--- src/rtl/cmp_seq_ctrl.sv ---
// Sequential wide-operand magnitude comparator: walks 3-bit slices MSB-first,
// one per clock, and stops at the first unequal slice.
module cmp_seq_ctrl #(
  parameter int SLICES = 4
) (
  input  logic                  clk,
  input  logic                  rst_n,
  input  logic                  start,
  input  logic [3*SLICES-1:0]   a,
  input  logic [3*SLICES-1:0]   b,
  output logic                  busy,
  output logic                  done,
  output logic [2:0]            y
);

  localparam int W    = 3 * SLICES;
  localparam int IDXW = (SLICES > 1) ? $clog2(SLICES) : 1;
  localparam logic [IDXW-1:0] IDX_TOP  = IDXW'(SLICES - 1);
  localparam logic [IDXW-1:0] IDX_ZERO = '0;
  localparam logic [IDXW-1:0] IDX_ONE  = IDXW'(1);

  localparam logic [2:0] Y_NONE = 3'b000;
  localparam logic [2:0] Y_EQ   = 3'b001;
  localparam logic [2:0] Y_GT   = 3'b010;
  localparam logic [2:0] Y_LT   = 3'b100;

  typedef enum logic [0:0] {
    IDLE = 1'b0,
    CMP  = 1'b1
  } state_t;

  state_t            state_r;
  state_t            next_state_s;
  logic [W-1:0]      a_q;
  logic [W-1:0]      b_q;
  logic [IDXW-1:0]   idx_r;
  logic [2:0]        slice_a_s;
  logic [2:0]        slice_b_s;
  logic [2:0]        slice_res_s;
  logic              last_slice_s;
  logic              capture_s;
  logic              resolve_s;
  logic [IDXW-1:0]   idx_next_s;
  logic              busy_next_s;
  logic              done_next_s;
  logic [2:0]        y_next_s;

  // Selects the 3-bit slice at index i; out-of-range indices read as zero.
  function automatic logic [2:0] slice_at(input logic [W-1:0] v,
                                          input logic [IDXW-1:0] i);
    logic [2:0] s;
    s = 3'b000;
    for (int k = 0; k < SLICES; k++) begin
      if (i == IDXW'(k)) begin
        s = v[3*k +: 3];
      end else begin
        s = s;
      end
    end
    return s;
  endfunction

  // Same {lt, gt, eq} one-hot encoding as the existing 3-bit comparator.
  function automatic logic [2:0] cmp3(input logic [2:0] sa, input logic [2:0] sb);
    logic [2:0] r;
    if (sa > sb) begin
      r = Y_GT;
    end else if (sa < sb) begin
      r = Y_LT;
    end else begin
      r = Y_EQ;
    end
    return r;
  endfunction

  // Slice comparison of the frozen operands at the current index.
  always_comb begin
    slice_a_s    = slice_at(a_q, idx_r);
    slice_b_s    = slice_at(b_q, idx_r);
    slice_res_s  = cmp3(slice_a_s, slice_b_s);
    last_slice_s = (idx_r == IDX_ZERO);
  end

  // State register.
  always_ff @(posedge clk or negedge rst_n) begin
    if (!rst_n) begin
      state_r <= IDLE;
    end else begin
      state_r <= next_state_s;
    end
  end

  // Next-state logic: a CMP pass ends on an unequal slice or on slice 0.
  always_comb begin
    next_state_s = state_r;
    case (state_r)
      IDLE: begin
        if (start) begin
          next_state_s = CMP;
        end else begin
          next_state_s = IDLE;
        end
      end
      CMP: begin
        if ((slice_res_s != Y_EQ) || last_slice_s) begin
          next_state_s = IDLE;
        end else begin
          next_state_s = CMP;
        end
      end
      default: next_state_s = IDLE;
    endcase
  end

  // Output/datapath decode: next values for the registered outputs and index.
  always_comb begin
    capture_s   = 1'b0;
    resolve_s   = 1'b0;
    idx_next_s  = idx_r;
    busy_next_s = 1'b0;
    done_next_s = 1'b0;
    y_next_s    = y;
    case (state_r)
      IDLE: begin
        if (start) begin
          capture_s   = 1'b1;
          idx_next_s  = IDX_TOP;
          busy_next_s = 1'b1;
        end else begin
          busy_next_s = 1'b0;
        end
      end
      CMP: begin
        if ((slice_res_s != Y_EQ) || last_slice_s) begin
          resolve_s   = 1'b1;
          done_next_s = 1'b1;
          busy_next_s = 1'b0;
          y_next_s    = slice_res_s;
        end else begin
          idx_next_s  = idx_r - IDX_ONE;
          busy_next_s = 1'b1;
        end
      end
      default: begin
        busy_next_s = 1'b0;
        y_next_s    = Y_NONE;
      end
    endcase
  end

  // Operand capture and slice index.
  always_ff @(posedge clk or negedge rst_n) begin
    if (!rst_n) begin
      a_q   <= '0;
      b_q   <= '0;
      idx_r <= IDX_ZERO;
    end else begin
      if (capture_s) begin
        a_q <= a;
        b_q <= b;
      end else begin
        a_q <= a_q;
        b_q <= b_q;
      end
      idx_r <= idx_next_s;
    end
  end

  // Registered outputs; y only moves on a resolving cycle.
  always_ff @(posedge clk or negedge rst_n) begin
    if (!rst_n) begin
      busy <= 1'b0;
      done <= 1'b0;
      y    <= Y_NONE;
    end else begin
      busy <= busy_next_s;
      done <= done_next_s;
      if (resolve_s) begin
        y <= y_next_s;
      end else begin
        y <= y;
      end
    end
  end

endmodule

--- config.mk ---
export PLATFORM = asap7
export DESIGN_NAME = cmp_seq_ctrl
export DESIGN_NICKNAME = d
export VERILOG_FILES = /design/src/rtl/cmp_seq_ctrl.sv
export SDC_FILE = /design/constraint.sdc
export NUM_CORES = 1
export LEC_CHECK = 0
export ABC_CLOCK_PERIOD_IN_PS = 630
export BUFFER_PORTS_ARGS = -buffer_cell BUFx2_ASAP7_75t_R
export CAP_MARGIN = 0
export CORE_ASPECT_RATIO = 1.75
export CORE_UTILIZATION = 40
export CORNER = TC
export DETAILED_ROUTE_END_ITERATION = 7
export REMOVE_ABC_BUFFERS = 1
export SETUP_SLACK_MARGIN = 30.0
export SLEW_MARGIN = 40
export SYNTH_ARGS = -nofsm -noshare
export SYNTH_HDL_FRONTEND = slang
export SYNTH_SLANG_ARGS = --single-unit
--- constraint.sdc ---
# times in ps, capacitances in fF
create_clock -name clk -period 630 [get_ports clk]
set_input_delay 31.5 -clock clk [delete_from_list [all_inputs] [get_ports clk]]
set_output_delay 31.5 -clock clk [all_outputs]
set_load 5 [all_outputs]
## After elaboration in Yosys (flattened, before gate mapping)

Cells that the tools add are included.

| word-level totals | value |
|---|---|
| flip-flop bits (word level) | 31 |
| input port bits | 27 |
| logic and storage cells | 39 |

| cells by class | value |
|---|---|
| add/sub/neg operators | 1 |
| $lt $le $gt $ge | 2 |
| eq/ne operators | 6 |
| multiplexer cells | 19 |
| bitwise gates (word level) | 1 |
| reductions and logical operators | 4 |

Operators by type and width:

| kind | count |
|---|---|
| 2-to-1 mux 3 bit | 10 |
| 2-to-1 mux 1 bit | 5 |
| equality test 2 bit, second input constant | 2 |
| 2-to-1 mux 2 bit | 2 |
| inequality test 2 bit, second input constant | 2 |
| case mux 2 bit (2 select lines) | 1 |
| > comparator 3 bit | 1 |
| less-than comparator 3 bit | 1 |
| inequality test 3 x 1 -> 1 bit, second input constant | 1 |
| AND reduction 3 bit | 1 |
| equality test 2 x 1 -> 1 bit, second input constant | 1 |
| logical NOT 2 bit | 1 |
| case mux 1 bit (2 select lines) | 1 |
| AND reduction 2 bit | 1 |
| subtractor 2 x 1 -> 2 bit, second input constant | 1 |
| logical OR 1 bit | 1 |
| inverter 1 bit | 1 |

## Logic depth before layout (Yosys ltp)

Gate-level depths: netlist of the first run.

| logic depth | value |
|---|---|
| depth in word-level cells | 13 |
| gate-level depth with buffers | 9 |
| depth with buffers taken out | 7 |

## Worst setup path after synthesis of the first run

No wires, ideal clock.

| timing path | value |
|---|---|
| path type | register to register |
| from | reg idx_r[1] |
| to | reg y[1] |
| setup time | 21.5 ps |
| arrival time | 283.9 ps |
| data required time | 608.5 ps |
| setup slack | 324.6 ps |
| stages on the path, launching flop included | 9 |
| buffers on the path | 2 |
| clock period less this slack | 305.4 ps |
| path through | DFFASRHQNx1 -> BUFx6f -> BUFx3 -> OA211x2 -> AO21x2 -> XNOR2x1 -> OR3x2 -> OAI21x1 -> AO32x2 |

| on the way | value |
|---|---|
| longest elaborated chain between the ends | 13 |

RTL lines:

| item | line | RTL |
|---|---|---|
| start, declared | 36 | `logic [IDXW-1:0] idx_r;` |
| start signal, assigned | 165 | `idx_r <= idx_next_s;` |
| logical NOT 2 bit | 54, 81 |  |
| 2-to-1 mux 3 bit (4 in a row) | 54 | `if (i == IDXW'(k)) begin` |
| less-than comparator 3 bit | 68 | `end else if (sa < sb) begin` |
| 2-to-1 mux 3 bit | 68 |  |
| 2-to-1 mux 3 bit | 66 | `if (sa > sb) begin` |
| inequality test 3 x 1 -> 1 bit | 134 | `if ((slice_res_s != Y_EQ) \|\| last_slice_s) begin` |
| logical OR 1 bit | 134 |  |
| 2-to-1 mux 1 bit | 134 |  |
| 2-to-1 mux 1 bit | 123 | `case (state_r)` |
| AND reduction 3 bit (no source line) | n/a |  |
| end signal, assigned | 179 | `y <= y_next_s;` |
| end signal, assigned | 181 | `y <= y;` |
| end, declared | 13 | `output logic [2:0] y` |

Parallel ways exist; a longest one is shown, timed or not.
A chain may end at the register's enable or synchronous reset.

## Worst setup path after layout of the first run

| timing path | value |
|---|---|
| from | reg idx_r[0] |
| to | reg y[1] |

The elaborated chain is that of the path after synthesis.

==> summary.txt, run 1 <==
Synthesis
  – Flops & latches, synth: 31
  – Yosys warns: 1
  – Post-synthesis sequential area ratio: 49.1%
  – Synthesized cell area: 23.9 µm²
  – Synth area leader: DFFASRHQNx1
  – Mapped Cells: 163
  – Mean area per synthesized cell: 0.147 µm²
  – Synth unique cells: 27
  – Synth top area cells: DFFASRHQNx1 (49%), AO21x1 (10%), NOR2x1 (6.6%)
  – Ys flop type: DFFASRHQNx1
  – Top-area cell type share of the netlist area: 49.1%
  – Most frequent cell after synthesis: DFFASRHQNx1
  – Top cells by count, synth: DFFASRHQNx1 (31), AO21x1 (28), INVx1 (18), NOR2x1 (18), NAND2x1 (10)
  – Asr flop ratio synth: 100%

Clocking
  – CTS Hold Buffers Added: 13
  – Clock tree buffer depth: 2
  – CTS buffer count: 5
  – Worst-Skew Late Latency: 49 ps
  – CTS tree: done
  – CTS resizes: 0
  – Clock slew at reported path FFs: 27 ps
  – Clock root cell: BUFx2
  – CTS sink cnt: 31
  – H-tree levels: 2
  – Postcts setup bufs: 0

Detailed routing
  – First-pass detailed-route iteration total: 3
  – M2 WL: 139 µm
  – DRT iter0 DRCs: 27
  – Detailed-route via count: 1607
  – Routed WL: 404 µm
  – ANT nets after route: 0
  – Wire per inst: 1.30 µm
  – Detail Route M3 WL: 219 µm
  – Residual DRC: 0
  – Avg Vias per Cell: 5.18
  – M4 wire length: 24 µm

Finish
  – Fin nets: 264
  – Final core occ: 52.5%
  – Antenna fix cells: 0
  – # fillers: 336
  – Layout cell share with drive strength beyond 1: 35.2%
  – Final non-filler cell total: 310
  – Area growth syn-to-layout: 26.8%

STA
  – Max Fclk: 2.72 GHz
  – Crit path time final: 367 ps
  – Max-slew violations: 0
  – Clock Skew: 3.70 ps
  – Setup TNS Final: 0 ps
  – Slew margin rel.: 56.8%
  – Min Hold Slack: -0.108 ps
  – Final period util: 58.3%
  – Unrepaired setup endpoints after global routing: false
  – PnR worst setup slack: 263 ps
  – Endpoints failing hold: 2
  – Final setup fails: 0
  – Worst-margin pin slew: 138 ps

Global routing
  – Largest net degree at the start of global routing: 32
  – Remaining Overflow, GRT: 0
  – First-pass GRT wire length: 703 µm
  – Overall routing resource usage: 5.86%
  – Vias in the first global route: 1731

Critical path
  – Arrival time worst endpoint: 399 ps
  – Required time of the critical path: 662 ps
  – Critical path fanouts, max: 11
  – Crit path kind: flip-flop to flip-flop
  – Startpoint Class: flip-flop
  – CP endpoint kind: flip-flop

Outcome
  – Failing checks: hold timing
  – Outcome: finished, violations left

Placement
  – Setup WS pre-CTS: 265 ps
  – Gpl congestion: 0.484
  – I/O Buffers: 31
  – Placed insts: 290
  – DP HPWL: 305 µm

Pwr
  – Design Power: 0.270 mW
  – Worst vdd ir: 0.00363 V
  – Pwr/cell area: 8910 nW/µm²
  – Leak Pwr: 18.7 nW

Floorplanning
  – Initial Util: 41.4%
  – Chip width: 7.84 µm
  – Die area: 95.9 µm²
  – Ports: 32
  – Num rows: 37
  – Core Footprint: 57.7 µm²
  – Die Ht: 12.2 µm

Run
  – MaxCap Viol Count: 0

Min path
  – Worst min-delay path class: input port to async pin
## path summary, 6_finish.rpt
path	start	to	slack, ps	cells past startpoint
max in group asynchronous	rst_n	b_q[10]$_DFFE_PN0P_	598	1
min in group clk	a[11]	a_q[11]$_DFFE_PN0P_	12	3
worst max-delay path	idx_r[0]$_DFFE_PN0P_	y[1]$_DFFE_PN0P_	263	7
worst min register to register	y[2]$_DFFE_PN0P_	y[2]$_DFFE_PN0P_	57	1
worst min-delay path	rst_n	busy$_DFF_PN0_	-0.1	1
worst max register to register	idx_r[0]$_DFFE_PN0P_	y[1]$_DFFE_PN0P_	263	7
## cell families (layout without fill, tap and decap cells)
group / count (synthesis) / count (layout) / share of synthesized area [%]
and+or+nand+nor: 48 / 48 / 17.9
buffers and inverters: 28 / 71 / 7.56
adders and majority gates: 2 / 2 / 1.10
DFF: 31 / 31 / 49.1
AOI/OAI and AO/OA: 50 / 50 / 22.0
xor gates and xnor gates: 3 / 3 / 2.20
other: 1 / 31 / 0.183
## where the power goes
group | total, mW | internal (mW) | leakage [nW] | switching (mW)
clock | 0.0269 | 0.00967 | 0.409 | 0.0173
combinational | 0.130 | 0.0672 | 12.9 | 0.0630
sequential | 0.113 | 0.0918 | 5.41 | 0.0213
total | 0.270 | 0.169 | 18.7 | 0.102
## sequential cells by signal, summed over array words and instances (netlist names)
| signal | flops |
|---|---|
| busy | 1 |
| b_q | 12 |
| y | 3 |
| done | 1 |
| a_q | 12 |
| idx_r | 2 |
## stage by stage
step | instance area [µm²] | hold slack [ps]
after floorplan | 24.2 | 10.3
after global placement | 28.6 | 56.1
after detailed placement | 28.9 | 56.3
after CTS | 30.2 | 0.653
after global routing | 30.3 | 1.43
final | 30.3 | -0.108
## cells in the final DEF (no fill, tap or decap), types with 2 or more instances in the layout
cell / n
AND2x2: 7
AND3x1: 9
AO211x2: 2
AO21x1: 28
AOI21x1: 2
BUFx2: 51
BUFx4f: 2
DFFASRHQNx1: 31
INVx1: 18
MAJx2: 2
NAND2x1: 10
NOR2x1: 18
OA211x2: 8
OA21x2: 5
TIEHIx1: 31
XNOR2x1: 3
## worst max-delay path, stage by stage, from the launching register on
cell and delay (ps):
DFFASRHQNx1 94, INVx1 47, OA211x2 53, AO21x1 29
XNOR2x1 23, OR3x2 46, OAI21x1 23, AO32x2 33
## routing by layer
| layer | track usage, % | part of all wire (%) |
|---|---|---|
| M2 | 10.9 | 34 |
| M7 | 0 | 0 |
| M3 | 12.9 | 54 |
| M6 | 0 | 0 |
| M5 | 2.42 | 5.0 |
| M4 | 2.32 | 5.9 |
## layout make-up
type / instances / area (µm²) / area share [%]
sequential: 31 / 11.8 / 38.8
inverter: 18 / 0.787 / 2.60
clock buffer: 6 / 0.437 / 1.44
tie: 31 / 1.36 / 4.47
tap: 74 / 2.16 / 7.12
timing repair buffer: 47 / 3.51 / 11.6
multi-input combinational: 103 / 10.3 / 34.0
Note: power is estimated with default switching activity, not from simulation.
==> inputs of run 2 (changes only) <==
--- a/config.mk
+++ b/config.mk
@@ -5,7 +5,8 @@
 export SDC_FILE = /design/constraint.sdc
 export NUM_CORES = 1
 export LEC_CHECK = 0
-export ABC_CLOCK_PERIOD_IN_PS = 630
+export ABC_AREA = 1
+export ABC_CLOCK_PERIOD_IN_PS = 355
 export BUFFER_PORTS_ARGS = -buffer_cell BUFx2_ASAP7_75t_R
 export CAP_MARGIN = 0
 export CORE_ASPECT_RATIO = 1.75
==> constraint.sdc (replaced) <==
# times in ps, capacitances in fF
create_clock -name clk -period 355 [get_ports clk]
set_input_delay 17.75 -clock clk [delete_from_list [all_inputs] [get_ports clk]]
set_output_delay 17.75 -clock clk [all_outputs]
set_load 5 [all_outputs]
==> run 2 against run 1 <==
  * The flow now finishes without violations
  * Cell count up 21%
  * Clock-buffer cell count is 2 higher
  * Non-clock buffer count is 39 higher
  * Utilization up 3.8 points
  * Total power up 120%
  * Setup slack got worse by 220 ps
  * Combinational power increased by 150%
  * Critical path type unchanged
  * Largest cell class is now multi-input combinational cells
==> summary.txt, run 2 <==
Outcome
  – Outcome: complete, no violations

STA
  – Crit path time final: 310 ps
  – Final period util: 87.4%
  – Setup TNS Final: 0 ps
  – Slew margin rel.: 58.5%
  – Endpoints failing hold: 0
  – Max Fclk: 3.22 GHz
  – Final setup fails: 0
  – Worst-margin pin slew: 133 ps
  – Unrepaired setup endpoints after global routing: false
  – PnR worst setup slack: 44.8 ps
  – Min Hold Slack: 1.18 ps
  – Clock Skew: 3.84 ps
  – Max-slew violations: 0

Critical path
  – Startpoint Class: flip-flop
  – Reg2reg end: idx_r[1]$_DFFE_PN0P_
  – Reg-to-reg startpoint: idx_r[1]$_DFFE_PN0P_
  – Internal reg-to-reg setup slack: 45 ps
  – CP endpoint kind: flip-flop
  – Critical path fanouts, max: 9
  – Reg2reg path depth: 10
  – Arrival time worst endpoint: 346 ps
  – Required time of the critical path: 390 ps
  – Crit path kind: flip-flop to flip-flop

Synthesis
  – Synthesized cell area: 26.8 µm²
  – Post-synthesis sequential area ratio: 43.9%
  – Ys flop type: DFFASRHQNx1
  – Synth area leader: DFFASRHQNx1
  – Synth unique cells: 23
  – Most frequent cell after synthesis: NOR2x1
  – Yosys warns: 1
  – Top cells by count, synth: NOR2x1 (45), DFFASRHQNx1 (31), AO21x1 (26)
  – Synth top area cells: DFFASRHQNx1 (44%), NOR2x1 (15%), AO21x1 (8.5%)
  – Asr flop ratio synth: 100%
  – Top-area cell type share of the netlist area: 43.9%
  – Mean area per synthesized cell: 0.146 µm²
  – Flops & latches, synth: 31
  – Mapped Cells: 183

Detailed routing
  – First-pass detailed-route iteration total: 2
  – Wire per inst: 1.17 µm
  – Routed WL: 438 µm
  – Residual DRC: 0
  – Avg Vias per Cell: 4.80
  – Detailed-route via count: 1801
  – ANT nets after route: 0
  – DRT iter0 DRCs: 44

Finish
  – Fin nets: 323
  – Final instance area: 36.5 µm²
  – Antenna fix cells: 0
  – Layout cell share with drive strength beyond 1: 35.7%
  – Commonest non-fill, non-tap cells in the layout: BUFx2 (88), NOR2x1 (45), DFFASRHQNx1 (31), TIEHIx1 (31), AO21x1 (26)
  – Area growth syn-to-layout: 36.4%
  – Largest registers: a_q (12), b_q (12), y (3)
  – Most common cell after layout, fill and taps aside: BUFx2
  – # fillers: 394
  – Final non-filler cell total: 375

Clocking
  – CTS sink cnt: 31
  – CTS tree: done
  – Worst-Skew Late Latency: 51 ps
  – Clock slew at reported path FFs: 29 ps
  – Clock tree buffer depth: 2
  – H-tree levels: 2
  – CTS buffer count: 5
  – Clock root cell: BUFx2

Placement
  – I/O Buffers: 31
  – Gpl congestion: 0.499
  – Placed insts: 315
  – Placed cell area: 31.8 µm²
  – Setup WS pre-CTS: 26.6 ps
  – DP HPWL: 328 µm

Global routing
  – Overall routing resource usage: 6.07%
  – Grt M4 use: 2.42%
  – Remaining Overflow, GRT: 0
  – Largest net degree at the start of global routing: 43
  – First-pass GRT wire length: 804 µm
  – M3 Track Usage GR: 13.4%
  – GR peak layer: M3
  – M2 Use GR: 10.6%
  – Vias in the first global route: 1946

Min path
  – Worst min-delay path class: input port to async pin

Floorplanning
  – Chip width: 8.18 µm
  – Ports: 32
  – Die area: 105 µm²
  – Initial Util: 41.3%
  – Die Ht: 12.8 µm
  – Core Footprint: 64.8 µm²
  – Num rows: 39

Run
  – MaxCap Viol Count: 0

Pwr
  – Worst vdd ir: 0.00376 V
  – Leak Pwr: 22.8 nW
  – Pwr/cell area: 16400 nW/µm²
==> run 2: worst max-delay path: stages (launching register included) <==
cell and delay [ps]:
DFFASRHQNx1 63, BUFx6f 24, BUFx3 32, NOR3x1 24, NOR2x1 20, NAND2x2 17
XOR2x2 37, NOR2x1 16, NAND3x1 23, NOR2x1 17, OAI21x1 18
==> run 2: what timing repair did <==
action	CTS	global route
endpoints found under the hold margin	56	0
setup endpoints to repair	2	0
hold buffers	50	0
resized for setup	0	0
setup buffers	2	0
==> run 2: power breakdown <==
| part | switching (mW) | leakage, nW | total, mW | internal (mW) |
|---|---|---|---|---|
| Sequential | 0.0413 | 5.37 | 0.208 | 0.166 |
| Combinational | 0.189 | 16.6 | 0.324 | 0.135 |
| Clock | 0.0342 | 0.784 | 0.0656 | 0.0314 |
| Total | 0.264 | 22.8 | 0.597 | 0.333 |
==> run 2: kinds of logic after synthesis <==
family | Yosys count | synth area share (%)
buffers and inverters | 31 | 8.07
XOR/XNOR | 5 | 3.16
AND/OR/NAND/NOR | 76 | 30.0
other | 1 | 0.163
AO/OA/AOI/OAI | 39 | 14.7
flip-flops | 31 | 43.9
==> run 2: worst max-delay path by stage <==
| stage | from | end | slack [ps] | depth (start not counted) |
|---|---|---|---|---|
| 3_3_place_gp | idx_r[1]$_DFFE_PN0P_ | idx_r[1]$_DFFE_PN0P_ | 26 | 9 |
| 4_1_cts | idx_r[1]$_DFFE_PN0P_ | y[2]$_DFFE_PN0P_ | 45 | 11 |
| 3_5_place_dp | idx_r[1]$_DFFE_PN0P_ | idx_r[1]$_DFFE_PN0P_ | 27 | 9 |
| 2_1_floorplan | idx_r[0]$_DFFE_PN0P_ | y[2]$_DFFE_PN0P_ | -13 | 10 |
| 5_1_grt | idx_r[1]$_DFFE_PN0P_ | y[2]$_DFFE_PN0P_ | 31 | 11 |
| 6_report | idx_r[1]$_DFFE_PN0P_ | idx_r[1]$_DFFE_PN0P_ | 45 | 10 |
==> run 2: final cells by class <==
| type | instances | area, µm² | area share, % |
|---|---|---|---|
| multi-input combinational | 120 | 12.8 | 35.1 |
| tie | 31 | 1.36 | 3.72 |
| sequential | 31 | 11.8 | 32.2 |
| clock buffer | 8 | 0.714 | 1.96 |
| tap | 78 | 2.27 | 6.23 |
| timing repair buffer | 86 | 6.58 | 18.0 |
| inverter | 21 | 1.02 | 2.80 |
==> run 2: layer usage <==
layer	wire, µm	vias to the layer above
M1	-	766
M2	140	949
M3	245	64
M4	27	22
M5	25	0
M6	0	0
M7	0	-
==> run 2: per-stage QoR <==
step,power [mW],util [%]
2_1_floorplan,0.480,-
3_3_place_gp,0.524,49.1
3_5_place_dp,0.526,49.1
4_1_cts,0.602,56.3
5_1_grt,0.626,56.3
6_report,0.597,56.3
==> inputs of run 3 (changes only) <==
--- a/config.mk
+++ b/config.mk
@@ -6,13 +6,14 @@
 export NUM_CORES = 1
 export LEC_CHECK = 0
 export ABC_AREA = 1
-export ABC_CLOCK_PERIOD_IN_PS = 355
+export ABC_CLOCK_PERIOD_IN_PS = 350
 export BUFFER_PORTS_ARGS = -buffer_cell BUFx2_ASAP7_75t_R
 export CAP_MARGIN = 0
 export CORE_ASPECT_RATIO = 1.75
 export CORE_UTILIZATION = 40
 export CORNER = TC
 export DETAILED_ROUTE_END_ITERATION = 7
+export GPL_TIMING_DRIVEN = 0
 export REMOVE_ABC_BUFFERS = 1
 export SETUP_SLACK_MARGIN = 30.0
 export SLEW_MARGIN = 40
==> constraint.sdc (replaced) <==
# times in ps, capacitances in fF
create_clock -name clk -period 350 [get_ports clk]
set_input_delay 17.5 -clock clk [delete_from_list [all_inputs] [get_ports clk]]
set_output_delay 17.5 -clock clk [all_outputs]
set_load 5 [all_outputs]
==> run 3 against run 2 <==
  * Combinational power is 4% higher
  * Routed wire length is 0.68% lower
  * The flow now finishes with violations (hold timing)
  * Cell count is 1.3% higher
  * Maximum frequency is 1.3% higher
  * Critical endpoint is now y[2]$_DFFE_PN0P_
  * Global-route usage is 0.20 points lower
  * Largest cell class unchanged
==> summary.txt, run 3 (same netlist as run 2, synthesis figures left out) <==
Clocking
  – CTS tree: done
  – CTS buffer count: 5
  – Worst-Skew Late Latency: 51 ps
  – CTS sink cnt: 31
  – Clock tree buffer depth: 2
  – Clock slew at reported path FFs: 28 ps
  – Clock root cell: BUFx2
  – H-tree levels: 2

STA
  – Setup TNS Final: 0 ps
  – Worst-margin pin slew: 135 ps
  – Crit path time final: 306 ps
  – Endpoints failing hold: 2
  – Unrepaired setup endpoints after global routing: false
  – Min Hold Slack: -0.112 ps
  – Max Fclk: 3.27 GHz
  – Slew margin rel.: 57.9%
  – Clock Skew: 4.35 ps
  – Max-slew violations: 0
  – Final period util: 87.5%
  – Final setup fails: 0

Finish
  – Antenna fix cells: 0
  – Final non-filler cell total: 380
  – Final core occ: 57.5%
  – Most common cell after layout, fill and taps aside: BUFx2
  – Fin nets: 328
  – Multi-input gate area: 12.8 µm²
  – Commonest non-fill, non-tap cells in the layout: BUFx2 (87), NOR2x1 (45), DFFASRHQNx1 (31), TIEHIx1 (31), AO21x1 (26)
  – Layout cell share with drive strength beyond 1: 36.8%
  – # fillers: 386
  – Area growth syn-to-layout: 39.3%
  – Largest registers: a_q (12), b_q (12), y (3)
  – Register area: 11.8 µm²

Detailed routing
  – M2 WL: 143 µm
  – Detail Route M3 WL: 240 µm
  – Routed WL: 435 µm
  – Avg Vias per Cell: 4.78
  – Wire per inst: 1.14 µm
  – Detailed-route via count: 1816
  – Residual DRC: 0
  – DRT iter0 DRCs: 10
  – First-pass detailed-route iteration total: 2
  – ANT nets after route: 0
  – M4 wire length: 27 µm

Critical path
  – CP Cell Sequence: BUFx3, BUFx6f, NOR2x1, AOI22x1, NAND2x2, XNOR2x1, INVx3, NOR2x2, AOI21x1, NAND2x1, NAND2x1
  – Slowest cell on crit path: DFFASRHQNx1
  – Critical path fanouts, max: 7
  – CP endpoint kind: flip-flop
  – Kind of cell adding the most delay to the critical path: simple AND/OR/NAND/NOR gates
  – Crit path largest cell delay: 58 ps
  – Startpoint Class: flip-flop
  – WP buf/inv: 3
  – Arrival time worst endpoint: 341 ps
  – Required time of the critical path: 384 ps
  – Most common cell on crit path: NAND2x1
  – Crit path kind: flip-flop to flip-flop

Placement
  – Gpl congestion: 0.483
  – Placed insts: 315
  – DP HPWL: 317 µm
  – I/O Buffers: 31

Global routing
  – Overall routing resource usage: 5.87%
  – First-pass GRT wire length: 779 µm
  – Largest net degree at the start of global routing: 32
  – Remaining Overflow, GRT: 0
  – Vias in the first global route: 1937

Floorplanning
  – Core Footprint: 64.8 µm²
  – Die area: 105 µm²
  – Die Ht: 12.8 µm
  – Chip width: 8.18 µm
  – Num rows: 39
  – Ports: 32
  – Initial Util: 41.3%

Pwr
  – Leak Pwr: 24.2 nW
  – Worst vdd ir: 0.00295 V
  – Design Power: 0.618 mW
  – Pwr/cell area: 16600 nW/µm²

Outcome
  – Failing checks: hold timing
  – Outcome: finished, violations left

Min path
  – Worst min-delay path class: input port to async pin

Run
  – MaxCap Viol Count: 0
[run 3: final timing paths]
| path | startpoint | end | slack [ps] | cells after the start |
|---|---|---|---|---|
| setup / recovery | idx_r[0]$_DFFE_PN0P_ | y[2]$_DFFE_PN0P_ | 44 | 11 |
| hold / removal | rst_n | a_q[11]$_DFFE_PN0P_ | -0.1 | 2 |
| setup reg to reg | idx_r[0]$_DFFE_PN0P_ | y[2]$_DFFE_PN0P_ | 44 | 11 |
| hold reg to reg | y[1]$_DFFE_PN0P_ | y[1]$_DFFE_PN0P_ | 55 | 1 |
| max in group asynchronous | rst_n | b_q[7]$_DFFE_PN0P_ | 317 | 2 |
| min in group clk | b[8] | b_q[8]$_DFFE_PN0P_ | 15 | 4 |
[run 3: layout make-up]
cell class / count / share of cell area (%)
tie: 31 / 3.64
timing repair buffer: 91 / 19.5
tap: 78 / 6.10
clock buffer: 8 / 2.11
inverter: 21 / 2.78
multi-input combinational: 120 / 34.3
sequential: 31 / 31.5
[run 3: metal layers]
layer	up-vias	GRT usage (%)	part of all wire (%)
M5	0	3.03	5.5
M2	959	10.0	33
M1	775	-	-
M3	60	13.0	55
M6	0	0	0
M4	22	2.57	6.2
M7	-	0	0
[run 3: metrics by stage]
step                      area [µm²]  hold WS (ps)  setup slack (ps)
final                           37.3        -0.112              43.7
after CTS                       37.2         0.192              39.2
after detailed placement        32.1          42.2             -51.6
after global placement          31.5          42.0             -50.1
after floorplan                 26.9         -3.66             -17.7
after global routing            37.3          1.43              31.8
[run 3: where the power goes]
group	switching (mW)	leakage [nW]	total (mW)	internal, mW
Sequential	0.0415	5.37	0.210	0.169
Clock	0.0344	0.887	0.0706	0.0362
Combinational	0.191	17.9	0.337	0.146
[run 3: repair_timing]
| item | in CTS | in global routing |
|---|---|---|
| hold buffers | 50 | 0 |
| cloned | 0 | 0 |
| gates resized for setup | 0 | 1 |
| setup buffers | 6 | 1 |
| pin swaps | 0 | 1 |
| hold endpoints to repair | 56 | 0 |
| setup endpoints to repair | 7 | 1 |
